$ cat src/rtl/pmbus_write_decoder.sv
// PMBus write decoder: turns the SMBus PHY byte stream into register-bank write strobes.
// Optional trailing PEC byte checking is enabled by defining PMBUS_PEC_EN.
module pmbus_write_decoder #(
  parameter logic [6:0] SLAVE_ADDR = 7'h40,
  parameter int         DATA_W     = 16
) (
  input  logic              CLOCK,
  input  logic              RESET_N,
  input  logic              RX_START,
  input  logic              RX_VALID,
  input  logic [7:0]        RX_DATA,
  input  logic              RX_STOP,
  output logic              REG_WRITE,
  output logic [7:0]        CMD_CODE,
  output logic [DATA_W-1:0] DATA_OUT,
  output logic              CMD_ERR,
  output logic              BUSY
);

  typedef enum logic [1:0] {IDLE, CMD, DATA, DISCARD} state_t;

  if (DATA_W != 16 || SLAVE_ADDR == 7'h00) begin : gParamCheck
    $error("pmbus_write_decoder: DATA_W must be 16 and SLAVE_ADDR must not be the general-call address");
  end

`ifdef PMBUS_PEC_EN
  localparam logic [2:0] PEC_BYTES = 3'd1;

  function automatic logic [7:0] crc8Update(input logic [7:0] crc, input logic [7:0] dataByte);
    logic [7:0] c;
    c = crc ^ dataByte;
    for (int i = 0; i < 8; i++) begin
      c = c[7] ? ((c << 1) ^ 8'h07) : (c << 1);
    end
    return c;
  endfunction

  // Every transaction's CRC starts from the (write) address byte, which is fixed.
  localparam logic [7:0] ADDR_CRC = crc8Update(8'h00, {SLAVE_ADDR, 1'b0});

  logic [7:0] crc_q, crc_d;
`else
  localparam logic [2:0] PEC_BYTES = 3'd0;
`endif

  function automatic logic cmdSupported(input logic [7:0] code);
    case (code)
      8'h00, 8'h01, 8'h02, 8'h03, 8'h21, 8'h40, 8'h44, 8'h60, 8'h64: return 1'b1;
      default:                                                      return 1'b0;
    endcase
  endfunction

  function automatic logic [2:0] cmdLength(input logic [7:0] code);
    case (code)
      8'h00, 8'h01, 8'h02:                   return 3'd1;
      8'h21, 8'h40, 8'h44, 8'h60, 8'h64:     return 3'd2;
      default:                               return 3'd0;
    endcase
  endfunction

  state_t      state_q, state_d;
  logic [2:0]  count_q, count_d;
  logic [7:0]  cmdCode_q, cmdCode_d;
  logic [15:0] data_q, data_d;
  logic        regWrite_q, regWrite_d;
  logic        cmdErr_q, cmdErr_d;
  logic [2:0]  expLen;

  always_ff @(posedge CLOCK or negedge RESET_N) begin
    if (!RESET_N) begin
      state_q    <= IDLE;
      count_q    <= '0;
      cmdCode_q  <= '0;
      data_q     <= '0;
      regWrite_q <= 1'b0;
      cmdErr_q   <= 1'b0;
`ifdef PMBUS_PEC_EN
      crc_q      <= '0;
`endif
    end else begin
      state_q    <= state_d;
      count_q    <= count_d;
      cmdCode_q  <= cmdCode_d;
      data_q     <= data_d;
      regWrite_q <= regWrite_d;
      cmdErr_q   <= cmdErr_d;
`ifdef PMBUS_PEC_EN
      crc_q      <= crc_d;
`endif
    end
  end

  // Within one cycle the byte is taken first, then STOP is judged, then START restarts.
  always_comb begin
    state_d    = state_q;
    count_d    = count_q;
    cmdCode_d  = cmdCode_q;
    data_d     = data_q;
    regWrite_d = 1'b0;
    cmdErr_d   = 1'b0;
`ifdef PMBUS_PEC_EN
    crc_d      = crc_q;
`endif
    expLen     = cmdLength(cmdCode_q);

    case (state_q)
      IDLE: ;
      CMD: begin
        if (RX_VALID) begin
          cmdCode_d = RX_DATA;
          count_d   = '0;
          data_d    = '0;
`ifdef PMBUS_PEC_EN
          crc_d     = crc8Update(crc_q, RX_DATA);
`endif
          state_d   = cmdSupported(RX_DATA) ? DATA : DISCARD;
          if (RX_STOP) begin
            state_d = IDLE;
            if (cmdSupported(RX_DATA) && cmdLength(RX_DATA) == 3'd0) regWrite_d = 1'b1;
            else                                                      cmdErr_d   = 1'b1;
          end
        end else if (RX_STOP) begin
          state_d = IDLE;
        end
      end
      DATA: begin
        if (RX_VALID) begin
          if (count_q < expLen) begin
            if (count_q == 3'd0) data_d[7:0]  = RX_DATA;
            else                 data_d[15:8] = RX_DATA;
          end
          count_d = count_q + 3'd1;
`ifdef PMBUS_PEC_EN
          crc_d   = crc8Update(crc_q, RX_DATA);
`endif
          if (count_d > expLen + PEC_BYTES) state_d = DISCARD;
        end
        if (RX_STOP) begin
          state_d = IDLE;
          if (count_d == expLen) regWrite_d = 1'b1;
`ifdef PMBUS_PEC_EN
          // Running the CRC over a correct PEC byte leaves a zero remainder.
          else if (count_d == expLen + 3'd1 && crc_d == 8'h00) regWrite_d = 1'b1;
`endif
          else cmdErr_d = 1'b1;
        end
      end
      DISCARD: begin
        if (RX_STOP) begin
          cmdErr_d = 1'b1;
          state_d  = IDLE;
        end
      end
      default: state_d = IDLE;
    endcase

    if (RX_START) begin
      state_d = CMD;
      count_d = '0;
`ifdef PMBUS_PEC_EN
      crc_d   = ADDR_CRC;
`endif
    end
  end

  assign REG_WRITE = regWrite_q;
  assign CMD_ERR   = cmdErr_q;
  assign CMD_CODE  = cmdCode_q;
  assign DATA_OUT  = data_q;
  assign BUSY      = (state_q != IDLE);

endmodule

$ cat config.mk
export PLATFORM = asap7
export DESIGN_NAME = pmbus_write_decoder
export DESIGN_NICKNAME = d
export VERILOG_FILES = /design/src/rtl/pmbus_write_decoder.sv
export SDC_FILE = /design/constraint.sdc
export NUM_CORES = 1
export LEC_CHECK = 0
export ABC_CLOCK_PERIOD_IN_PS = 1050
export CAP_MARGIN = 40
export CORE_ASPECT_RATIO = 1.75
export CORE_MARGIN = 2
export CORE_UTILIZATION = 52
export CORNER = WC
export CTS_CLUSTER_DIAMETER = 5
export DETAILED_ROUTE_END_ITERATION = 10
export DONT_BUFFER_PORTS = 1
export PLACE_DENSITY_LB_ADDON = 0.1
export SYNTH_ARGS = -nofsm -noshare
export SYNTH_HDL_FRONTEND = slang
export SYNTH_SLANG_ARGS = --single-unit
$ cat constraint.sdc
# times in ps, capacitances in fF
create_clock -name CLOCK -period 1050 [get_ports CLOCK]
set_input_delay 52.5 -clock CLOCK [delete_from_list [all_inputs] [get_ports CLOCK]]
set_output_delay 52.5 -clock CLOCK [all_outputs]
set_load 2 [all_outputs]
==> key figures, run 1 <==
Outcome
  – Status: completed

Yosys
  – Synth Cell Area: 26.20 um2
  – Synth unique cells: 33
  – Synth top area share: 0.4485
  – Gate Count Post-Synth: 184
  – Cell taking the most area after synthesis: DFFASRHQNx1
  – Flops & latches, synth: 31
  – Sequential area share after synthesis: 0.4485
  – Mean area per synthesized cell: 0.1424 um2
  – Area contributors post-synth: DFFASRHQNx1 (45%), AO22x2 (9.5%), INVx1 (5.7%)
  – Synth warn: 1
  – Ys flop type: DFFASRHQNx1
  – Asr flop ratio synth: 1.000

CTS
  – Clock root buffer: BUFx2
  – Htree depth: 2
  – CTS clock-pin slew for the worst setup and hold paths: 45 ps
  – CTS Buf Count: 5
  – Worst-Skew Late Latency: 74 ps
  – CTS resizes: 0
  – CTS sink count: 31
  – Post CTS Setup Buffer Count: 0
  – CTS max path bufs: 2
  – Hold Buf Count CTS: 14
  – CTS tree: done

Layout
  – Synthesis-to-finish area growth: 17.70%
  – Final net count: 246
  – Share of cells above drive strength 1: 0.3291
  – Ant. Diodes: 0

Pwr
  – Power consumption: 62.02 uW
  – Sequential share of power: 0.388
  – Internal: 38.94 uW
  – Comb pwr share: 0.313
  – Clock power share: 0.299
  – Worst ir drop on vdd: 886.6 uV
  – Pwr/cell area: 2011 nW/um2
  – Psw: 22.79 uW
  – Static leakage: 0.2864 uW
  – Switching share of power: 0.3675

Floorplan
  – Die area: 125.4 um2
  – I/O Pins: 40
  – Die X: 9.365 um
  – DIE HEIGHT: 13.39 um
  – Rows: 34
  – Starting density of the core: 0.5393
  – Core Area: 48.58 um2

STA
  – Final setup fails: 0
  – Max Freq: 2178 MHz
  – Clock skew: 5.789 ps
  – Period minus WS final: 459.1 ps
  – Final hold viol count: 0
  – Final Slew Violations: 0
  – Period utilization: 0.4372
  – Worst-margin pin slew: 217.0 ps
  – Rel. slew slack: 0.3220
  – Worst hold slack: 5.220 ps
  – Unrepaired setup endpoints after global routing: no
  – Setup_tns: 0 ps

Routing
  – Drt first-iter violations: 45
  – WL M2: 178 um
  – # DRC: 0
  – Top layer used by detailed routing: M5
  – Via/cell ratio: 6.430
  – Initial DRT Pass Iterations: 3
  – Final ANT Viol Nets: 0
  – Routed wire length: 659 um
  – DR WL M3: 369 um
  – M4 routed WL: 73 um
  – Avg WL per Cell: 2.182 um
  – Via Count: 1942

Global route
  – Congestion Overflow GR: 0
  – Vias in the first global route: 1829
  – First-pass GRT wire length: 969 um
  – Largest net degree at the start of global routing: 32
  – GR Util All Layers: 0.06179

Critical path
  – Crit path max fanout: 10
  – End of the critical path: REG_WRITE
  – Register-to-Register Path Depth: 6
  – Worst Setup SP: count_q[0]
  – Crit path arrival time: 505 ps
  – Critical path launch point type: flop
  – Req. time, crit path: 1096 ps
  – R2r startpoint: count_q[0]
  – Crit end category: flop
  – Reg2Reg Setup Slack: 591 ps
  – Crit Reg-Reg Endpoint: REG_WRITE
  – CP Class: flop to flop

Hold path
  – HP Start: RX_DATA[1]
  – Worst Hold Class: input pin to flop

Placed design
  – Hpwl dp: 475.7 um
  – RD Place Congestion: 0.5674
  – Port Buffers: 0

Flow run
  – Max Cap Viol: 0
## how the worst min path moves through the flow
stage / endpoint / cells after the start
floorplan: CMD_CODE[0] / 0
global placement: CMD_ERR / 0
detailed placement: CMD_ERR / 0
CTS: CMD_CODE[5] / 2
global route: DATA_OUT[6] / 2
finish: DATA_OUT[9] / 2
## per-layer routing
layer,up-vias,GRT usage
M7,-,0
M6,0,0
M5,0,0.02562
M4,34,0.02743
M3,140,0.1426
M2,1078,0.1018
M1,690,-
## layout by cell type, fill, tap and decap left out, types with 3 or more instances in the layout
cell and n:
AND4x1 4, OR3x1 9, NAND2x1 5, OA21x2 6
AO22x2 17, NOR2x1 5, OAI21x1 4, AND3x1 3
OR5x1 5, INVx1 34, BUFx2 27, TIEHIx1 31
AND2x2 13, DFFASRHQNx1 31, AO21x1 14, AOI21x1 3
## final cells by class
cell class,count,area [um2]
clock buffers,8,0.7873
fillers,279,17.74
inverters,36,1.604
multi-input cells,107,11.82
flip-flops and latches,31,11.75
well taps,68,1.983
tie cells,31,1.356
repair buffers,21,1.531
## through the flow
| stage | setup slack [ps] | area [um2] | cells | util |
|---|---|---|---|---|
| 3_5_place_dp | 606.0 | 28.52 | 273 | 0.5870 |
| 3_3_place_gp | 613.8 | 28.52 | 273 | 0.5870 |
| 2_1_floorplan | 640.4 | 27.51 | 214 | - |
| 6_report | 590.9 | 30.84 | 302 | 0.6348 |
| 4_1_cts | 599.3 | 30.33 | 295 | 0.6243 |
| 5_1_grt | 583.7 | 30.84 | 302 | 0.6348 |
## critical path, stage by stage, from the launching register on
cell,delay [ps]
DFFASRHQNx1,151
NOR2x2,50
AND2x4,44
OR3x1,46
AO22x2,42
OR5x1,79
OAI21x1,16
## synth_stat cells, types with 3 or more instances
| library cell | instances |
|---|---|
| AND3x1 | 3 |
| OAI21x1 | 4 |
| OR5x1 | 5 |
| AO21x1 | 14 |
| BUFx3 | 4 |
| DFFASRHQNx1 | 31 |
| NOR2x1 | 5 |
| OR3x1 | 9 |
| AOI21x1 | 3 |
| BUFx2 | 3 |
| INVx1 | 34 |
| NAND2x1 | 5 |
| AO22x2 | 17 |
| AND2x2 | 13 |
| AND4x1 | 4 |
| OA21x2 | 6 |
## power groups by stage
stage	Sequential, uW	Combinational, uW	Clock (uW)
after floorplan	23.9	17.2	0
after global placement	24.6	17.3	0
after detailed placement	24.7	17.4	0
after CTS	24.1	19.1	18.7
after global routing	24.3	20.5	19.8
final	24.1	19.4	18.6
## registers in the layout, indices dropped and copies added, names as in the netlist
name and count:
CMD_ERR 1, CMD_CODE 8, count_q 3, state_q 2, DATA_OUT 16, REG_WRITE 1
## kinds of logic (layout without fill, tap and decap cells)
| family | Yosys count | count (layout) | synth area share |
|---|---|---|---|
| AOI/OAI and AO/OA | 52 | 52 | 0.2371 |
| xor gates and xnor gates | 4 | 4 | 0.02504 |
| buffers and inverters | 45 | 65 | 0.09850 |
| DFF | 31 | 31 | 0.4485 |
| other | 1 | 31 | 0.001669 |
| and+or+nand+nor | 51 | 51 | 0.1892 |
(Power assumes the default switching activity.)
==> inputs of run 2 (changes only) <==
--- a/config.mk
+++ b/config.mk
@@ -5,7 +5,7 @@
 export SDC_FILE = /design/constraint.sdc
 export NUM_CORES = 1
 export LEC_CHECK = 0
-export ABC_CLOCK_PERIOD_IN_PS = 1050
+export ABC_CLOCK_PERIOD_IN_PS = 420
 export CAP_MARGIN = 40
 export CORE_ASPECT_RATIO = 1.75
 export CORE_MARGIN = 2
==> constraint.sdc (replaced) <==
# times in ps, capacitances in fF
create_clock -name CLOCK -period 420 [get_ports CLOCK]
set_input_delay 21 -clock CLOCK [delete_from_list [all_inputs] [get_ports CLOCK]]
set_output_delay 21 -clock CLOCK [all_outputs]
set_load 2 [all_outputs]
==> key figures, run 2 (synthesized netlist as in run 1, its figures left out) <==
Critical path
  – Crit path max fanout: 5
  – CP Class: flop to flop
  – Crit end category: flop
  – Critical path launch point type: flop
  – Req. time, crit path: 469 ps
  – Crit path arrival time: 466 ps

Placed design
  – Port Buffers: 0
  – Hpwl dp: 486.3 um
  – Inst Count DP: 290
  – RD Place Congestion: 0.5503
  – Pre-CTS WS: 1.208 ps

Floorplan
  – I/O Pins: 40
  – Starting density of the core: 0.5393
  – Rows: 34
  – Die X: 9.365 um
  – Core Area: 48.58 um2
  – DIE HEIGHT: 13.39 um
  – Die area: 125.4 um2

CTS
  – CTS sink count: 31
  – CTS tree: done
  – Worst-Skew Late Latency: 76 ps
  – CTS clock-pin slew for the worst setup and hold paths: 45 ps
  – CTS Buf Count: 5
  – CTS max path bufs: 2
  – Htree depth: 2
  – Clock root buffer: BUFx2

Layout
  – Ant. Diodes: 0
  – Share of cells above drive strength 1: 0.4322
  – Leading cell type in the layout, fill and taps excluded: BUFx2
  – Cell Count, Final, Fillers Out: 341
  – Final net count: 285
  – Max FFs per register: 16
  – Most frequent cells in the layout: BUFx2 (65), INVx1 (34), DFFASRHQNx1 (31), TIEHIx1 (31), AO22x2 (17)
  – Synthesis-to-finish area growth: 28.94%

Flow run
  – Max Cap Viol: 0

Global route
  – Vias in the first global route: 2083
  – Congestion Overflow GR: 0
  – First-pass GRT wire length: 1042 um
  – Largest net degree at the start of global routing: 32
  – GR Util All Layers: 0.06636

STA
  – Period minus WS final: 416.3 ps
  – Final setup fails: 0
  – Worst-margin pin slew: 216.6 ps
  – Setup ws final: 3.692 ps
  – Final Slew Violations: 0
  – Final hold viol count: 0
  – Clock skew: 6.562 ps
  – Worst hold slack: 5.720 ps
  – Period utilization: 0.9912
  – Max Freq: 2402 MHz
  – Rel. slew slack: 0.3231
  – Unrepaired setup endpoints after global routing: yes

Routing
  – Drt first-iter violations: 36
  – # DRC: 0
  – Initial DRT Pass Iterations: 6
  – Routed wire length: 691 um
  – Avg WL per Cell: 2.026 um
  – Via/cell ratio: 6.232
  – Final ANT Viol Nets: 0
  – Via Count: 2125

Pwr
  – Pwr/cell area: 4947 nW/um2
  – Worst ir drop on vdd: 2125 uV
  – Static leakage: 0.3371 uW

Hold path
  – Worst Hold Class: input pin to flop

Outcome
  – Status: completed
## run 2: metrics by stage
| step | TNS (ps) | total power [uW] | utilization | area, um2 |
|---|---|---|---|---|
| finish | 0 | 167.1 | 0.6954 | 33.78 |
| global route | -63.93 | 173.0 | 0.6954 | 33.78 |
| CTS | 0 | 165.4 | 0.6795 | 33.01 |
| detailed placement | 0 | 112.1 | 0.6125 | 29.76 |
| global placement | 0 | 111.6 | 0.6125 | 29.76 |
| floorplan | 0 | 102.1 | - | 27.51 |
## run 2: path summary, 6_finish.rpt
| check | cells after the start | slack (ps) | startpoint | end |
|---|---|---|---|---|
| worst max-delay path | 7 | 4 | count_q[0] | state_q[1] |
| worst min-delay path | 4 | 6 | RX_DATA[7] | REG_WRITE |
| worst max register to register | 7 | 4 | count_q[0] | state_q[1] |
| worst min register to register | 2 | 118 | DATA_OUT[6] | DATA_OUT[6] |
| max in group asynchronous | 3 | 342 | RESET_N | count_q[1] |
| min in group asynchronous | 3 | 17 | RESET_N | CMD_ERR |
## run 2: repair_timing
action                                  in CTS  in global routing
hold buffers                                32                  6
gates cloned                                 0                  0
hold endpoints to repair                    62                 12
gates resized for setup                      1                  2
endpoints found under the setup margin      16                 18
pin swaps                                    5                  1
setup buffers                                1                  4
## run 2: layer usage
layer | GRT usage | part of all wire | vias to the layer above | wire [um]
M4 | 0.03356 | 0.12 | 41 | 82
M2 | 0.09830 | 0.26 | 1167 | 180
M3 | 0.1585 | 0.57 | 148 | 392
M6 | 0 | 0 | 0 | 0
M5 | 0.02850 | 0.052 | 0 | 36
M1 | - | - | 769 | -
M7 | 0 | 0 | - | 0
## run 2: cell type report
class                   instances  area, um2
fillers                       255      14.80
multi-input cells             107      11.91
flip-flops and latches         31      11.75
repair buffers                 60      4.389
well taps                      68      1.983
inverters                      36      1.604
tie cells                      31      1.356
clock buffers                   8     0.7873
## run 2: power breakdown
part | switching [uW] | internal (uW) | total (uW) | leakage (uW)
clock | 23.3 | 23.7 | 47.0 | 0.0123
sequential | 3.90 | 54.2 | 58.1 | 0.0615
combinational | 33.9 | 27.8 | 62.0 | 0.263
## run 2: critical path, cell delays in order (launching register included)
cell         delay [ps]
DFFASRHQNx1         128
BUFx3                47
INVx1                17
AOI211x1             19
OR5x1                76
OA222x2              58
OAI21x1              14
AND2x2               31
